File: config.mk
export PLATFORM = ihp-sg13g2
export DESIGN_NAME = conv_out_requant_flat
export DESIGN_NICKNAME = d
export VERILOG_FILES = /design/src/rtl/conv_out_requant_if.sv /design/src/rtl/conv_out_requant.sv /design/src/flat_wrapper.sv
export SDC_FILE = /design/constraint.sdc
export NUM_CORES = 1
export LEC_CHECK = 0
export BUFFER_PORTS_ARGS = -buffer_cell sg13g2_buf_2
export CELL_PAD_IN_SITES_DETAIL_PLACEMENT = 1
export CELL_PAD_IN_SITES_GLOBAL_PLACEMENT = 2
export CORE_MARGIN = 20
export CORE_UTILIZATION = 43
export DETAILED_ROUTE_END_ITERATION = 8
export PLACE_DENSITY_LB_ADDON = 0.1
export RECOVER_POWER = 100
export SLEW_MARGIN = 20
export SYNTH_ARGS = -nofsm -noshare
export SYNTH_HDL_FRONTEND = slang
export SYNTH_SLANG_ARGS = --single-unit
File: constraint.sdc
create_clock -name clk -period 6.3 [get_ports clk]
set_input_delay 0.945 -clock clk [delete_from_list [all_inputs] [get_ports clk]]
set_output_delay 0.945 -clock clk [all_outputs]
set_load 0.01 [all_outputs]
File: src/rtl/conv_out_requant_if.sv
// Stream and configuration bundle for conv_out_requant: config handshake,
// wide accumulator input stream and narrow tagged output stream.
interface conv_out_requant_if #(
  parameter int ACCW = 40,
  parameter int OW   = 16,
  parameter int MAXK = 5
);
  localparam int SHW = $clog2(ACCW);
  localparam int KW  = $clog2(MAXK + 1);

  logic [KW-1:0]   CFG_K;
  logic [SHW-1:0]  CFG_SHIFT;
  logic            CFG_VALID;
  logic            CFG_READY;
  logic            CFG_ERR;
  logic [ACCW-1:0] IN_TDATA;
  logic            IN_TVALID;
  logic            IN_TREADY;
  logic [OW-1:0]   OUT_TDATA;
  logic            OUT_TVALID;
  logic            OUT_TREADY;
  logic            OUT_TLAST;
  logic            OUT_TUSER;

  modport master (
    output CFG_K, CFG_SHIFT, CFG_VALID, IN_TDATA, IN_TVALID, OUT_TREADY,
    input  CFG_READY, CFG_ERR, IN_TREADY, OUT_TDATA, OUT_TVALID, OUT_TLAST, OUT_TUSER
  );

  modport slave (
    input  CFG_K, CFG_SHIFT, CFG_VALID, IN_TDATA, IN_TVALID, OUT_TREADY,
    output CFG_READY, CFG_ERR, IN_TREADY, OUT_TDATA, OUT_TVALID, OUT_TLAST, OUT_TUSER
  );
endinterface

File: src/rtl/conv_out_requant.sv
// Requantiser behind the conv core: rounding shift, saturation, row/frame tagging.
// Optional macro CONV_OUT_RELU_EN clamps negative results to zero before saturation.
module conv_out_requant #(
  parameter int R    = 8,
  parameter int C    = 8,
  parameter int MAXK = 5,
  parameter int ACCW = 40,
  parameter int OW   = 16
) (
  input logic clk,
  input logic reset,
  conv_out_requant_if.slave bus
);
  localparam int SHW   = $clog2(ACCW);
  localparam int KW    = $clog2(MAXK + 1);
  localparam int TW    = ACCW + 1;
  localparam int RW    = $clog2(R + 1);
  localparam int CW    = $clog2(C + 1);
  localparam int MINRC = (R < C) ? R : C;
  localparam logic signed [TW-1:0] SAT_MAX = {{(TW-OW+1){1'b0}}, {(OW-1){1'b1}}};
  localparam logic signed [TW-1:0] SAT_MIN = {{(TW-OW+1){1'b1}}, {(OW-1){1'b0}}};

  typedef enum logic [1:0] {IDLE, RUN, DRAIN} state_t;

  state_t               state_reg;
  logic [KW-1:0]        k_reg;
  logic [SHW-1:0]       shift_reg;
  logic [RW-1:0]        row_reg;
  logic [CW-1:0]        col_reg;
  logic                 cfg_err_reg;
  logic                 s1_valid_reg, s1_last_reg, s1_user_reg;
  logic signed [TW-1:0] s1_t_reg;
  logic                 s2_valid_reg, s2_last_reg, s2_user_reg;
  logic [OW-1:0]        s2_data_reg;

  logic                 s2_adv, s1_adv, in_fire, out_fire, k_legal;
  logic                 at_col_last, at_row_last;
  logic [CW-1:0]        col_last;
  logic [RW-1:0]        row_last;
  logic signed [TW-1:0] in_ext, half, rounded;
  logic [OW-1:0]        sat;

  assign s2_adv   = !s2_valid_reg || bus.OUT_TREADY;
  assign s1_adv   = !s1_valid_reg || s2_adv;
  assign in_fire  = bus.IN_TREADY && bus.IN_TVALID;
  assign out_fire = s2_valid_reg && bus.OUT_TREADY;
  assign k_legal  = (bus.CFG_K != '0) && (int'(bus.CFG_K) <= MAXK) && (int'(bus.CFG_K) <= MINRC);

  // Last column/row indices of the (R-K+1) x (C-K+1) output frame.
  assign col_last    = CW'(C) - CW'(k_reg);
  assign row_last    = RW'(R) - RW'(k_reg);
  assign at_col_last = (col_reg == col_last);
  assign at_row_last = (row_reg == row_last);

  // One extra bit of headroom so adding the rounding half never wraps.
  assign in_ext  = {bus.IN_TDATA[ACCW-1], bus.IN_TDATA};
  assign half    = (shift_reg == '0) ? '0 : (TW'(1) << (shift_reg - SHW'(1)));
  assign rounded = (in_ext + half) >>> shift_reg;

  always_comb begin
    sat = s1_t_reg[OW-1:0];
`ifdef CONV_OUT_RELU_EN
    if (s1_t_reg[TW-1])
      sat = '0;
    else if (s1_t_reg > SAT_MAX)
      sat = SAT_MAX[OW-1:0];
`else
    if (s1_t_reg > SAT_MAX)
      sat = SAT_MAX[OW-1:0];
    else if (s1_t_reg < SAT_MIN)
      sat = SAT_MIN[OW-1:0];
`endif
  end

  always_ff @(posedge clk) begin
    if (reset) begin
      state_reg    <= IDLE;
      k_reg        <= '0;
      shift_reg    <= '0;
      row_reg      <= '0;
      col_reg      <= '0;
      cfg_err_reg  <= 1'b0;
      s1_valid_reg <= 1'b0;
      s1_last_reg  <= 1'b0;
      s1_user_reg  <= 1'b0;
      s1_t_reg     <= '0;
      s2_valid_reg <= 1'b0;
      s2_last_reg  <= 1'b0;
      s2_user_reg  <= 1'b0;
      s2_data_reg  <= '0;
    end else begin
      cfg_err_reg <= 1'b0;
      case (state_reg)
        IDLE: begin
          if (bus.CFG_VALID) begin
            k_reg     <= bus.CFG_K;
            shift_reg <= bus.CFG_SHIFT;
            row_reg   <= '0;
            col_reg   <= '0;
            if (k_legal)
              state_reg <= RUN;
            else
              cfg_err_reg <= 1'b1;
          end
        end
        RUN: begin
          if (in_fire) begin
            if (at_col_last) begin
              col_reg <= '0;
              row_reg <= row_reg + RW'(1);
              if (at_row_last)
                state_reg <= DRAIN;
            end else begin
              col_reg <= col_reg + CW'(1);
            end
          end
        end
        DRAIN: begin
          if (out_fire && s2_user_reg)
            state_reg <= IDLE;
        end
        default: state_reg <= IDLE;
      endcase

      if (s1_adv) begin
        s1_valid_reg <= in_fire;
        if (in_fire) begin
          s1_t_reg    <= rounded;
          s1_last_reg <= at_col_last;
          s1_user_reg <= at_col_last && at_row_last;
        end
      end

      if (s2_adv) begin
        s2_valid_reg <= s1_valid_reg;
        if (s1_valid_reg) begin
          s2_data_reg <= sat;
          s2_last_reg <= s1_last_reg;
          s2_user_reg <= s1_user_reg;
        end
      end
    end
  end

  assign bus.CFG_READY  = (state_reg == IDLE);
  assign bus.CFG_ERR    = cfg_err_reg;
  assign bus.IN_TREADY  = (state_reg == RUN) && s1_adv;
  assign bus.OUT_TVALID = s2_valid_reg;
  assign bus.OUT_TDATA  = s2_data_reg;
  assign bus.OUT_TLAST  = s2_last_reg;
  assign bus.OUT_TUSER  = s2_user_reg;
endmodule

File: src/flat_wrapper.sv
// flat-port wrapper written by rule: the top's interface ports become plain ports
module conv_out_requant_flat 
#(
  parameter int R    = 8,
  parameter int C    = 8,
  parameter int MAXK = 5,
  parameter int ACCW = 40,
  parameter int OW   = 16
)
  (clk, reset, bus_CFG_K, bus_CFG_SHIFT, bus_CFG_VALID, bus_IN_TDATA, bus_IN_TVALID, bus_OUT_TREADY, bus_CFG_READY, bus_CFG_ERR, bus_IN_TREADY, bus_OUT_TDATA, bus_OUT_TVALID, bus_OUT_TLAST, bus_OUT_TUSER);
  conv_out_requant_if #(.ACCW(ACCW), .OW(OW), .MAXK(MAXK)) bus_i ();
  input logic clk;
  input logic reset;
  input wire logic [$bits(bus_i.CFG_K)-1:0] bus_CFG_K;
  input wire logic [$bits(bus_i.CFG_SHIFT)-1:0] bus_CFG_SHIFT;
  input wire logic [$bits(bus_i.CFG_VALID)-1:0] bus_CFG_VALID;
  input wire logic [$bits(bus_i.IN_TDATA)-1:0] bus_IN_TDATA;
  input wire logic [$bits(bus_i.IN_TVALID)-1:0] bus_IN_TVALID;
  input wire logic [$bits(bus_i.OUT_TREADY)-1:0] bus_OUT_TREADY;
  output wire logic [$bits(bus_i.CFG_READY)-1:0] bus_CFG_READY;
  output wire logic [$bits(bus_i.CFG_ERR)-1:0] bus_CFG_ERR;
  output wire logic [$bits(bus_i.IN_TREADY)-1:0] bus_IN_TREADY;
  output wire logic [$bits(bus_i.OUT_TDATA)-1:0] bus_OUT_TDATA;
  output wire logic [$bits(bus_i.OUT_TVALID)-1:0] bus_OUT_TVALID;
  output wire logic [$bits(bus_i.OUT_TLAST)-1:0] bus_OUT_TLAST;
  output wire logic [$bits(bus_i.OUT_TUSER)-1:0] bus_OUT_TUSER;
  assign bus_i.CFG_K = bus_CFG_K;
  assign bus_i.CFG_SHIFT = bus_CFG_SHIFT;
  assign bus_i.CFG_VALID = bus_CFG_VALID;
  assign bus_i.IN_TDATA = bus_IN_TDATA;
  assign bus_i.IN_TVALID = bus_IN_TVALID;
  assign bus_i.OUT_TREADY = bus_OUT_TREADY;
  assign bus_CFG_READY = bus_i.CFG_READY;
  assign bus_CFG_ERR = bus_i.CFG_ERR;
  assign bus_IN_TREADY = bus_i.IN_TREADY;
  assign bus_OUT_TDATA = bus_i.OUT_TDATA;
  assign bus_OUT_TVALID = bus_i.OUT_TVALID;
  assign bus_OUT_TLAST = bus_i.OUT_TLAST;
  assign bus_OUT_TUSER = bus_i.OUT_TUSER;
  conv_out_requant #(.R(R), .C(C), .MAXK(MAXK), .ACCW(ACCW), .OW(OW)) u_core (.clk(clk), .reset(reset), .bus(bus_i));
endmodule
==> impl_summary.md, run 1 <==
Drt
For this block, the routed nets add up to 62100 microns of wire. Before antenna repair, the detailed router went through 5 iterations. In this run the remaining antenna-violating nets after routing total 0. The final route contains 12700 vias. For this run, design rule violations remaining after detail routing come to 0. The number of vias per cell is 7.14.

The wire length per cell is 34.9 microns. In this run, the number of DRC markers left after iteration 0 of detailed routing was 894.

Floorplan
The number of ports placed on the die boundary is 76. The area of the die is 0.0669 sq mm. The core area is 0.0471 sq mm.

In this run the core area contains 57 standard-cell rows. Measured along the y axis, the die boundary spans 259 microns. The chip width is 259 microns.

The initial utilization of the core area, before any placement, comes to 0.437. The number of tap cells added at floorplan is 0.

Clock tree
For the worst-skew pair, the clock arrives at the later sink with an insertion delay of 0.30 ns. The count of H-tree levels built during CTS is 4. Counting along the longest clock path gives a buffer depth of 2.

After clock tree synthesis, the clock-pin slew on the worst setup and hold paths is 0.03 ns. The CTS tree is built. After clock tree synthesis, the repair step resized 0 gates. Buffers inserted to repair hold after CTS numbered 0.

The clock sink count is 82. The number of clock buffers inserted by TritonCTS is 17. The root buffer cell chosen for the clock tree is buf_8. In this run the post-CTS setup repair buffer count came out at 0.

Timing
Setup repair after global routing left no endpoint under its margin. Of the available clock period, the critical path in the final layout requires 0.686. The number of max-fanout violations in the final report is 1. The final number of max-transition violations came to 0. The post-route minimum period is 4.32 ns. Based on the critical path, the design can be clocked at up to 0.231 GHz. Clock skew on the completed layout was measured at 0.0109 ns.

The total negative setup slack is 0 ns. Headroom to the max-slew limit came out at 0.775. The final-report hold violation count is 0.

Setup violations remaining at the end of the flow were counted as 0. At the pin with the least slew margin, the transition time is 0.563 ns.

Global routing
The initial antenna violation count is 0. The final global-route overflow total is 0. Entering global routing, the biggest net connects 17 pins.

The all-layer global routing usage is 0.122. The via count of the first global-routing pass is 12900. The first global-routing pass estimated 93500 microns of wire.

Worst setup path
Of all nets on the critical path, the largest fanout is 8. The kind of start point of the critical path is a flop. The required time of the critical path is 6.48 ns. The arrival time at the worst endpoint is 4.50 ns. In this run the worst setup path begins at u_core.shift_reg[1]. The capturing element type of the critical path is a flop.

The startpoint of the worst register-to-register path is u_core.shift_reg[1]. The type of the setup path with the least slack is reg2reg.

Placement
The HPWL after detailed placement is 51300 microns. At the end of routability-driven placement, the weighted congestion stood at 0.520. The count of buffers inserted at the top-level ports is 75.

Including well taps, the total number of placed cells is 1750.

Cells and area
The area growth from synthesis to layout is 3.73%. The number of nets in the final layout is 1823. The register with the most flip-flops in the layout has 40 of them. Measured on the finished design, the core utilization comes to 0.453.

The ratio of cells with drive above 1 in the final layout is 0.0488. For this run, the number of standard cells in the final layout without fillers is 1781. 0 antenna diodes ended up in the layout. The top cell types in the final layout, fill and taps aside, are 171 x o21ai_1, 171 x buf_1, 162 x a21oi_1.

Logic synthesis
The most used flip-flop cell after synthesis is dfrbpq_1. The register bit total from synthesis is 82. Synthesis produced 1692 cells. For this run, the number of Yosys warnings is 1.

The average footprint of a synthesized cell is 12.2 sq um. Of the synthesized area, sequential elements account for 0.195. The combined area of all synthesized cells is 0.0206 sq mm. The count of cell types in the netlist is 39.

Power and ir drop
Summing internal, switching and leakage power gives 1.81 mW. Dividing total power by cell area gives a power density of 84.7 mW/mm^2. The maximum resistive drop on vdd is 2340 uV. For this design the static power due to leakage is 1510 nW.

Run status
The flow ran to the end, but the final reports show violations. The checks that failed: fanout limit.

Hold path
The worst hold path belongs to the class reg2reg. The worst min-delay path startpoint is u_core.bus.OUT_TDATA[5].

Run
The tool flagged a number of max-cap violations equal to 0.
## report_power, final
part           switching (mW)  internal (mW)
clock                   0.177          0.387
combinational           0.311          0.173
sequential             0.0166          0.741
total                   0.504           1.30
## worst max-delay path, cell delays in order (launching register included)
cell and delay (ns):
dfrbpq_1 0.27, buf_1 0.18, buf_1 0.18, buf_1 0.23, nand2b_1 0.26, nor3_1 0.24
xnor2_1 0.23, a221oi_1 0.29, nand4_1 0.27, buf_1 0.22, a21oi_1 0.30, nor4_1 0.10
a221oi_1 0.38, mux4_1 0.45, a21oi_1 0.14, mux2_1 0.20, a221oi_1 0.18, nor2_1 0.05
## cell families after synthesis
family                    after synthesis  share of synthesized area
xor gates and xnor gates               73                     0.0515
DFF                                    82                      0.195
muxes                                  79                     0.0930
other                                   1                   0.000353
AOI/OAI and AO/OA                     469                      0.231
buffers and inverters                 301                      0.129
and+or+nand+nor                       687                      0.300
## layout make-up
class,count,area [sq um]
Clock buffer,17,749
Clock inverter,14,76.2
Fill cell,3603,25700
Inverter,57,312
Multi-Input combinational cell,1308,13900
Sequential cell,82,4020
Tie cell,82,595
Timing Repair Buffer,221,1690
## stage by stage
stage          setup WS [ns]  area, sq um  hold slack (ns)
2_1_floorplan           3.09        21200            0.271
3_3_place_gp            2.14        20600            0.284
3_5_place_dp            2.14        20600            0.289
4_1_cts                 2.16        21400            0.293
5_1_grt                 1.56        21300            0.310
6_report                1.98        21300            0.293
## synth_stat cells, types with 11 or more instances
library cell	count	area, sq um
buf_1	151	1100
a22oi_1	50	542
nand4_1	45	490
nand2b_1	45	408
nor3_1	49	445
a221oi_1	55	798
nand2_1	141	1020
a21oi_1	162	1470
buf_8	12	283
nor2b_1	29	263
nand3b_1	11	140
buf_2	52	472
o21ai_1	171	1550
nor2_1	143	1040
dfrbpq_1	82	4020
inv_1	56	305
nor4_1	28	305
xor2_1	19	276
or2_1	25	227
xnor2_1	54	784
and3_1	20	254
mux2_1	55	998
a21o_1	29	368
buf_4	27	392
mux4_1	24	914
nand3_1	58	526
and2_1	57	517
## path summary, 6_finish.rpt
| path | end | slack (ns) | depth (start not counted) |
|---|---|---|---|
| min | u_core.bus.OUT_TDATA[5] | 0.29 | 2 |
| max reg2reg | u_core.s1_t_reg[8] | 1.98 | 17 |
| min reg2reg | u_core.bus.OUT_TDATA[5] | 0.29 | 2 |
| max | u_core.s1_t_reg[8] | 1.98 | 17 |
## layer usage
layer   GRT usage  up-vias  wire length, microns
Metal2      0.301     6147                 30900
Metal3      0.193      475                 27800
Metal4    0.00405        2                  3410
Metal1          -     6098                     -
Metal5          0        -                     5
(Power assumes the default switching activity.)
==> run 2, diff against run 1 <==
--- a/config.mk
+++ b/config.mk
@@ -9,7 +9,7 @@
 export CELL_PAD_IN_SITES_DETAIL_PLACEMENT = 1
 export CELL_PAD_IN_SITES_GLOBAL_PLACEMENT = 2
 export CORE_MARGIN = 20
-export CORE_UTILIZATION = 43
+export CORE_UTILIZATION = 36
 export DETAILED_ROUTE_END_ITERATION = 8
 export PLACE_DENSITY_LB_ADDON = 0.1
 export RECOVER_POWER = 100
==> constraint.sdc (replaced) <==
create_clock -name clk -period 3.97 [get_ports clk]
set_input_delay 0.5955 -clock clk [delete_from_list [all_inputs] [get_ports clk]]
set_output_delay 0.5955 -clock clk [all_outputs]
set_load 0.01 [all_outputs]
==> run 2 against run 1 <==
Against the previous run:
- the run still ends with fanout limit unresolved
- clock skew decreased by 0.0029 ns
- sequential share of layout area decreased by 0.34 points
- routed wire length increased by 6.5%
- design area increased by 1.8%
- combinational power increased by 63%
- worst setup slack got worse by 1.7 ns
- fmax increased by 18%
- global-route usage decreased by 1.1 points
- first-iteration DRC count decreased by 2.3%
- power increased by 61%
- critical path type unchanged
- largest cell class unchanged
==> impl_summary.md, run 2 (same netlist as run 1, synthesis figures left out) <==
Run status
The flow ran to the end, but the final reports show violations. The checks that failed: fanout limit.

Timing
The total negative setup slack is 0 ns (unchanged). The post-route minimum period is 3.67 ns (-0.649 ns). The final number of max-transition violations is 0 (unchanged).

The final critical-path share of the clock period is 0.926 (+0.239). Setup repair after global routing left no endpoint under its margin. The setup clock skew after layout is 0.00805 ns (-0.00290 ns). The measured slew at the worst slew-check pin is 0.660 ns (+0.0965 ns). The worst relative slew slack is 0.737 (-0.0385). The final-report hold violation count is 0 (unchanged).

The final-report setup violation count is 0 (unchanged). The top achievable clock speed is 0.272 GHz (+18%). The number of max-fanout violations in the final report is 1 (unchanged).

Cells and area
The flip-flop count of the largest register, all copies and words added is 40 (unchanged). From synthesis to final layout, the design area changed by 5.61%. The number of nets in the final layout is 1870 (+2.6%). The final instance area is 0.0217 sq mm (+1.8%). The number of inserted filler cells in the final layout is 4302 (+19%). Leaving out fill and tap cells, the most frequent cell in the layout is buf_1. The utilization after layout is 0.388 (-0.0649).

The ratio of cells with drive above 1 in the final layout is 0.0547 (+0.00586). The library cells used most frequently in the layout, excluding fill and tap cells, are 206 x buf_1, 171 x o21ai_1, 162 x a21oi_1. The final non-filler cell total was 1828 (+2.6%). The diode insertion count for antenna repair is 0 (unchanged).

Worst setup path
The critical path is of the reg2reg type. The startpoint identified for the worst register-to-register timing path is u_core.shift_reg[2]. STA classifies the critical path endpoint as a flop. The setup slack on the worst flop-to-flop path is 0.30 ns (-1.68 ns).

The maximum fanout along the worst path is 8 (unchanged). In this run the worst setup path begins at u_core.shift_reg[2]. The arrival time at the worst endpoint is 3.84 ns (-0.66 ns). The required time of the critical path came to 4.14 ns (-2.34 ns). The kind of start point of the critical path is a flop.

Floorplan
The y dimension of the die is 279 microns (+7.9%). The number of tap cells added at floorplan is 0 (unchanged). The number of placement rows is 62 (+8.8%).

The chip width is 279 microns (+7.9%). The area of the die came to 0.0778 sq mm (+16%). The starting utilization of the core area is 0.368 (-0.0692). The core area came to 0.0559 sq mm (+19%). The number of ports placed on the die boundary is 76 (unchanged).

Drt
The number of vias per cell was 6.98 (-2.3%). The number of search-and-repair iterations in the first detailed-routing pass was 4 (-1). The wire length per cell is 36.2 microns (+3.8%).

The post-route antenna net violation count is 0 (unchanged). The number of design rule violations left after detail routing came to 0 (unchanged). The via total after detailed routing is 12800 (+0.28%).

The detailed-route wire length is 66100 microns (+6.5%). The number of DRC markers in iteration 0 came to 873 (-2.3%).

Hold path
In this run the most critical hold path is launched from u_core.bus.OUT_TDATA[12]. The class of the tightest hold or removal check is reg2reg.

Clock tree
The clock-pin transition on the worst setup and hold timing paths came to 0.03 ns (about the same). The number of clock buffers inserted by TritonCTS was 17 (unchanged). The quantity of hold-fixing buffers added after cts came to 0 (unchanged). The count of H-tree levels built during CTS was 4 (unchanged). The worst-case clock buffer depth came to 2 (unchanged). The clock latency at the later pin of the worst-skew pair was 0.30 ns (about the same). The clock sink count is 82 (unchanged).

The number of post-CTS setup repair buffers is 0 (unchanged). The CTS tree is built. The buffer type at the clock tree root is buf_8.

The post-cts repair resize count came to 0 (unchanged).

Global routing
The via count of the first global-routing pass is 13300 (+3.4%). The final global-route overflow total came to 0 (unchanged). The wire length of the first global-routing pass came to 98900 microns (+5.8%).

The initial antenna violation count is 0 (unchanged). The all-layer global routing usage is 0.111 (-0.0110). The pin count of the biggest net entering global routing is 17 (unchanged).

Run
The number of max-cap violations is 0 (unchanged).

Placement
The routability congestion estimate was 0.516 (-0.81%). The cell area after placement is 0.0209 sq mm (+1.8%). The number of placed cells counting well taps came to 1795 (+2.6%). The count of buffers inserted at the top-level ports is 75 (unchanged). The post-detailed-placement half-perimeter wirelength is 55500 microns (+8.1%).

Power and ir drop
The maximum resistive drop on vdd was 8180 uV (+250%). The cell leakage power is 2040 nW (+35%). The power density over cell area was 134 mW/mm^2 (+58%).
-- run 2: stage by stage --
step           hold slack [ns]  worst slack, ns  power, mW
6_report                 0.290            0.296       2.90
5_1_grt                  0.305           0.0219       3.03
4_1_cts                  0.292            0.340       2.92
3_5_place_dp             0.289            0.265       1.99
3_3_place_gp             0.284            0.227       1.99
2_1_floorplan            0.271             1.11       1.77
-- run 2: final cells by class --
class / instances / area (sq um) / area share
multi-input combinational: 1308 / 13900 / 0.640
tie: 82 / 595 / 0.0274
inverter: 57 / 312 / 0.0144
sequential: 82 / 4020 / 0.185
timing repair buffer: 268 / 2070 / 0.0955
clock buffer: 17 / 749 / 0.0345
clock inverter: 14 / 76.2 / 0.00351
-- run 2: worst paths after layout --
path                                   end  cells after the start
setup / recovery        u_core.s1_t_reg[7]                     19
hold / removal    u_core.bus.OUT_TDATA[12]                      2
setup reg to reg        u_core.s1_t_reg[7]                     19
hold reg to reg   u_core.bus.OUT_TDATA[12]                      2
-- run 2: per-layer routing --
layer / wire length, microns / track usage / vias up / share of wire
Metal1: - / - / 6185 / -
Metal2: 33500 / 0.271 / 6235 / 0.51
Metal4: 2800 / 0.00387 / 4 / 0.042
Metal5: 3 / 0 / - / 0.000045
Metal3: 29800 / 0.178 / 333 / 0.45
-- run 2: critical path, cell delays in order (launching register included) --
cell      delay (ns)
dfrbpq_1        0.24
buf_1           0.15
nand2b_1        0.28
buf_1           0.25
nor3_1          0.18
a22oi_1         0.13
a21oi_1         0.22
buf_1           0.19
buf_1           0.20
nor4_1          0.09
a21oi_1         0.09
nand4_1         0.28
xnor2_1         0.13
nand2b_1        0.12
nand4_1         0.23
buf_1           0.18
mux2_1          0.17
nand2b_1        0.10
a221oi_1        0.21
a21oi_1         0.11
-- run 2: where the power goes --
group          switching (mW)  total (mW)  internal, mW
Combinational           0.505       0.789         0.283
Clock                   0.295       0.910         0.613
Sequential             0.0253        1.20          1.18
Total                   0.826        2.90          2.07
==> run 3, diff against run 2 <==
--- a/config.mk
+++ b/config.mk
@@ -7,10 +7,12 @@
 export LEC_CHECK = 0
 export BUFFER_PORTS_ARGS = -buffer_cell sg13g2_buf_2
 export CELL_PAD_IN_SITES_DETAIL_PLACEMENT = 1
-export CELL_PAD_IN_SITES_GLOBAL_PLACEMENT = 2
+export CELL_PAD_IN_SITES_GLOBAL_PLACEMENT = 1
 export CORE_MARGIN = 20
-export CORE_UTILIZATION = 36
+export CORE_UTILIZATION = 44
+export CTS_CLUSTER_SIZE = 7
 export DETAILED_ROUTE_END_ITERATION = 8
+export HOLD_SLACK_MARGIN = 0.15
 export PLACE_DENSITY_LB_ADDON = 0.1
 export RECOVER_POWER = 100
 export SLEW_MARGIN = 20
==> run 3 against run 2 <==
Against the previous run:
- the flow still finishes with violations (fanout limit)
- clock power fell by 1%
- routed wire length fell by 6.7%
- fmax fell by 1.6%
- utilization rose by 8.5 points
- worst setup slack got worse by 0.061 ns
- global-route usage rose by 1.1 points
- worst hold slack got worse by 0.00072 ns
- non-clock buffer count fell by 6
- combinational power fell by 2%
- sequential cell count did not move
- design area fell by 0.23%
==> impl_summary.md, run 3 (same netlist as run 1, synthesis figures left out) <==
Global routing
The all-layer global routing usage is 0.122 (+0.0114). The pin count of the biggest net entering global routing came to 17 (unchanged). The wire length of the first global-routing pass came to 92700 microns (-6.3%). The via count of the first global-routing pass was 12800 (-3.5%). The final global-route overflow total was 0 (unchanged). The initial antenna violation count is 0 (unchanged).

Floorplan
The area of the die came to 0.0656 sq mm (-16%). The number of ports placed on the die boundary was 76 (unchanged). The number of placement rows is 56 (-9.7%). The number of tap cells added at floorplan is 0 (unchanged). The y dimension of the die is 256 microns (-8.2%). The chip width is 256 microns (-8.2%). The core area is 0.0457 sq mm (-18%). The starting utilization of the core area is 0.450 (+0.0819).

Timing
The final critical-path share of the clock period is 0.941 (+0.0155). The worst relative slew slack is 0.800 (+0.0630). The top achievable clock speed is 0.268 GHz (-1.6%). The final-report hold violation count is 0 (unchanged). The post-route minimum period is 3.74 ns (+0.0615 ns). The final-report setup violation count is 0 (unchanged). The final critical-path setup slack is 0.234 ns (-0.0615 ns).

The setup clock skew after layout was 0.0165 ns (+0.00848 ns). The measured slew at the worst slew-check pin was 0.502 ns (-0.158 ns). The number of max-fanout violations in the final report is 1 (unchanged).

The total negative setup slack is 0 ns (unchanged). Setup repair after global routing left no endpoint under its margin. The final number of max-transition violations is 0 (unchanged).

Drt
The routed wire length on Metal4 is 3490 microns (+25%). The number of DRC markers in iteration 0 came to 975 (+12%). The via total after detailed routing is 12900 (+0.76%). The number of design rule violations left after detail routing is 0 (unchanged).

The detailed-route wire length came to 61700 microns (-6.7%). The Metal3 wirelength from detailed routing came to 27400 microns (-8.1%). The wire length per cell is 33.9 microns (-6.4%). The post-route antenna net violation count is 0 (unchanged). The number of search-and-repair iterations in the first detailed-routing pass is 5 (+1). The Metal2 wire length was 30800 microns (-8.2%).

The number of vias per cell came to 7.05 (+1.1%).

Clock tree
The worst-case clock buffer depth is 2 (unchanged). The count of H-tree levels built during CTS is 4 (unchanged). The number of clock buffers inserted by TritonCTS is 17 (unchanged). The quantity of hold-fixing buffers added after cts is 0 (unchanged). The CTS tree is built. The clock-pin transition on the worst setup and hold timing paths is 0.03 ns (about the same). The clock sink count is 82 (unchanged). The clock latency at the later pin of the worst-skew pair is 0.30 ns (about the same). The cell sitting at the root of the clock tree is a buf_8.

Power and ir drop
The maximum resistive drop on vdd is 4750 uV (-42%). The cell leakage power came to 1400 nW (-31%). The power density over cell area is 133 mW/mm^2 (-0.74%).

Cells and area
From synthesis to final layout, the design area changed by 5.36%. The number of nets in the final layout is 1864 (-0.32%). The ratio of cells with drive above 1 in the final layout was 0.0549 (+0.000180). The number of inserted filler cells in the final layout was 3503 (-19%). The most common cell after layout, fill and taps aside is buf_1.

The final instance area was 0.0217 sq mm (-0.23%). The diode insertion count for antenna repair is 0 (unchanged). The final non-filler cell total is 1822 (-0.33%). In the layout the commonest cells are 203 x buf_1, 171 x o21ai_1, 162 x a21oi_1. The flip-flop count of the largest register, all copies and words added was 40 (unchanged).

Worst setup path
The worst setup path is of the reg2reg kind. The maximum fanout along the worst path is 8 (unchanged). The arrival time at the worst endpoint was 3.92 ns (+0.08 ns). The required time of the critical path is 4.15 ns (about the same). The startpoint of the worst register-to-register path is u_core.shift_reg[1].

The worst setup path startpoint is u_core.shift_reg[1]. STA classifies the critical path startpoint as a flop. The worst setup path is captured at a flop.

Placement
The routability congestion estimate is 0.567 (+9.9%). The number of placed cells counting well taps is 1781 (-0.78%). The count of buffers inserted at the top-level ports is 75 (unchanged). The pre-CTS setup slack is 0.152 ns (-0.114 ns).

The cell area after placement is 0.0208 sq mm (-0.62%). The post-detailed-placement half-perimeter wirelength is 51600 microns (-7.0%).

Run status
The final reports fail on fanout limit. The run finished, with violations left.

Run
The number of max-cap violations is 0 (unchanged).

Hold path
The startpoint identified for the worst hold timing path is u_core.bus.OUT_TDATA[2]. The min-delay analysis places its worst path in the category reg2reg.
run 3: cell types whose count changed in the layout (fill, tap and decap cells not counted):
cell	before	now
nand2_1	141	140
nand2b_2	0	2
nand2_2	2	3
buf_1	206	203
buf_4	3	0
nand2b_1	45	43
run 3: final timing paths:
check | end | cells after the start | slack, ns
worst max-delay path | u_core.s1_t_reg[12] | 18 | 0.23
worst min-delay path | u_core.bus.OUT_TDATA[2] | 2 | 0.29
worst min register to register | u_core.bus.OUT_TDATA[2] | 2 | 0.29
worst max register to register | u_core.s1_t_reg[12] | 18 | 0.23
run 3: per-stage QoR:
step                total power, mW  utilization  hold WS (ns)
global route                   2.99        0.474         0.301
floorplan                      1.77            -         0.271
global placement               1.95        0.455         0.282
finish                         2.87        0.474         0.289
detailed placement             1.96        0.455         0.287
CTS                            2.87        0.473         0.296
run 3: repair_timing:
item,4_1_cts,5_1_grt
setup buffers,0,10
endpoints found under the hold margin,0,0
endpoints found under the setup margin,0,9
resized for setup,0,3
run 3: layout make-up:
type	count	area (sq um)	share of cell area
inverter	57	312	0.0144
clock inverter	14	76.2	0.00352
multi-input combinational	1308	13900	0.642
sequential	82	4020	0.185
timing repair buffer	262	2010	0.0927
tie	82	595	0.0275
clock buffer	17	749	0.0346
run 3: critical path, cell delays in order (launching register included):
cell and delay [ns]:
dfrbpq_1 0.22, buf_1 0.19, nand2b_1 0.27, buf_1 0.24
nor4_1 0.24, nor4_2 0.12, a21oi_1 0.28, buf_1 0.23
nand4_1 0.15, a21oi_1 0.23, nor3_1 0.09, a221oi_1 0.15
buf_1 0.15, nand2_1 0.08, mux4_1 0.32, a21oi_1 0.14
a22oi_1 0.15, o21ai_1 0.20, nor2b_1 0.14
run 3: power breakdown:
part / internal [mW] / switching (mW)
clock: 0.614 / 0.285
sequential: 1.18 / 0.0256
combinational: 0.281 / 0.490
total: 2.07 / 0.801
run 3: per-layer routing:
metal | vias to the layer above | share of wire | global-route usage
Metal1 | 6184 | - | -
Metal2 | 6165 | 0.50 | 0.304
Metal3 | 503 | 0.44 | 0.191
Metal4 | 2 | 0.057 | 0.00592
Metal5 | - | 0.00026 | 0
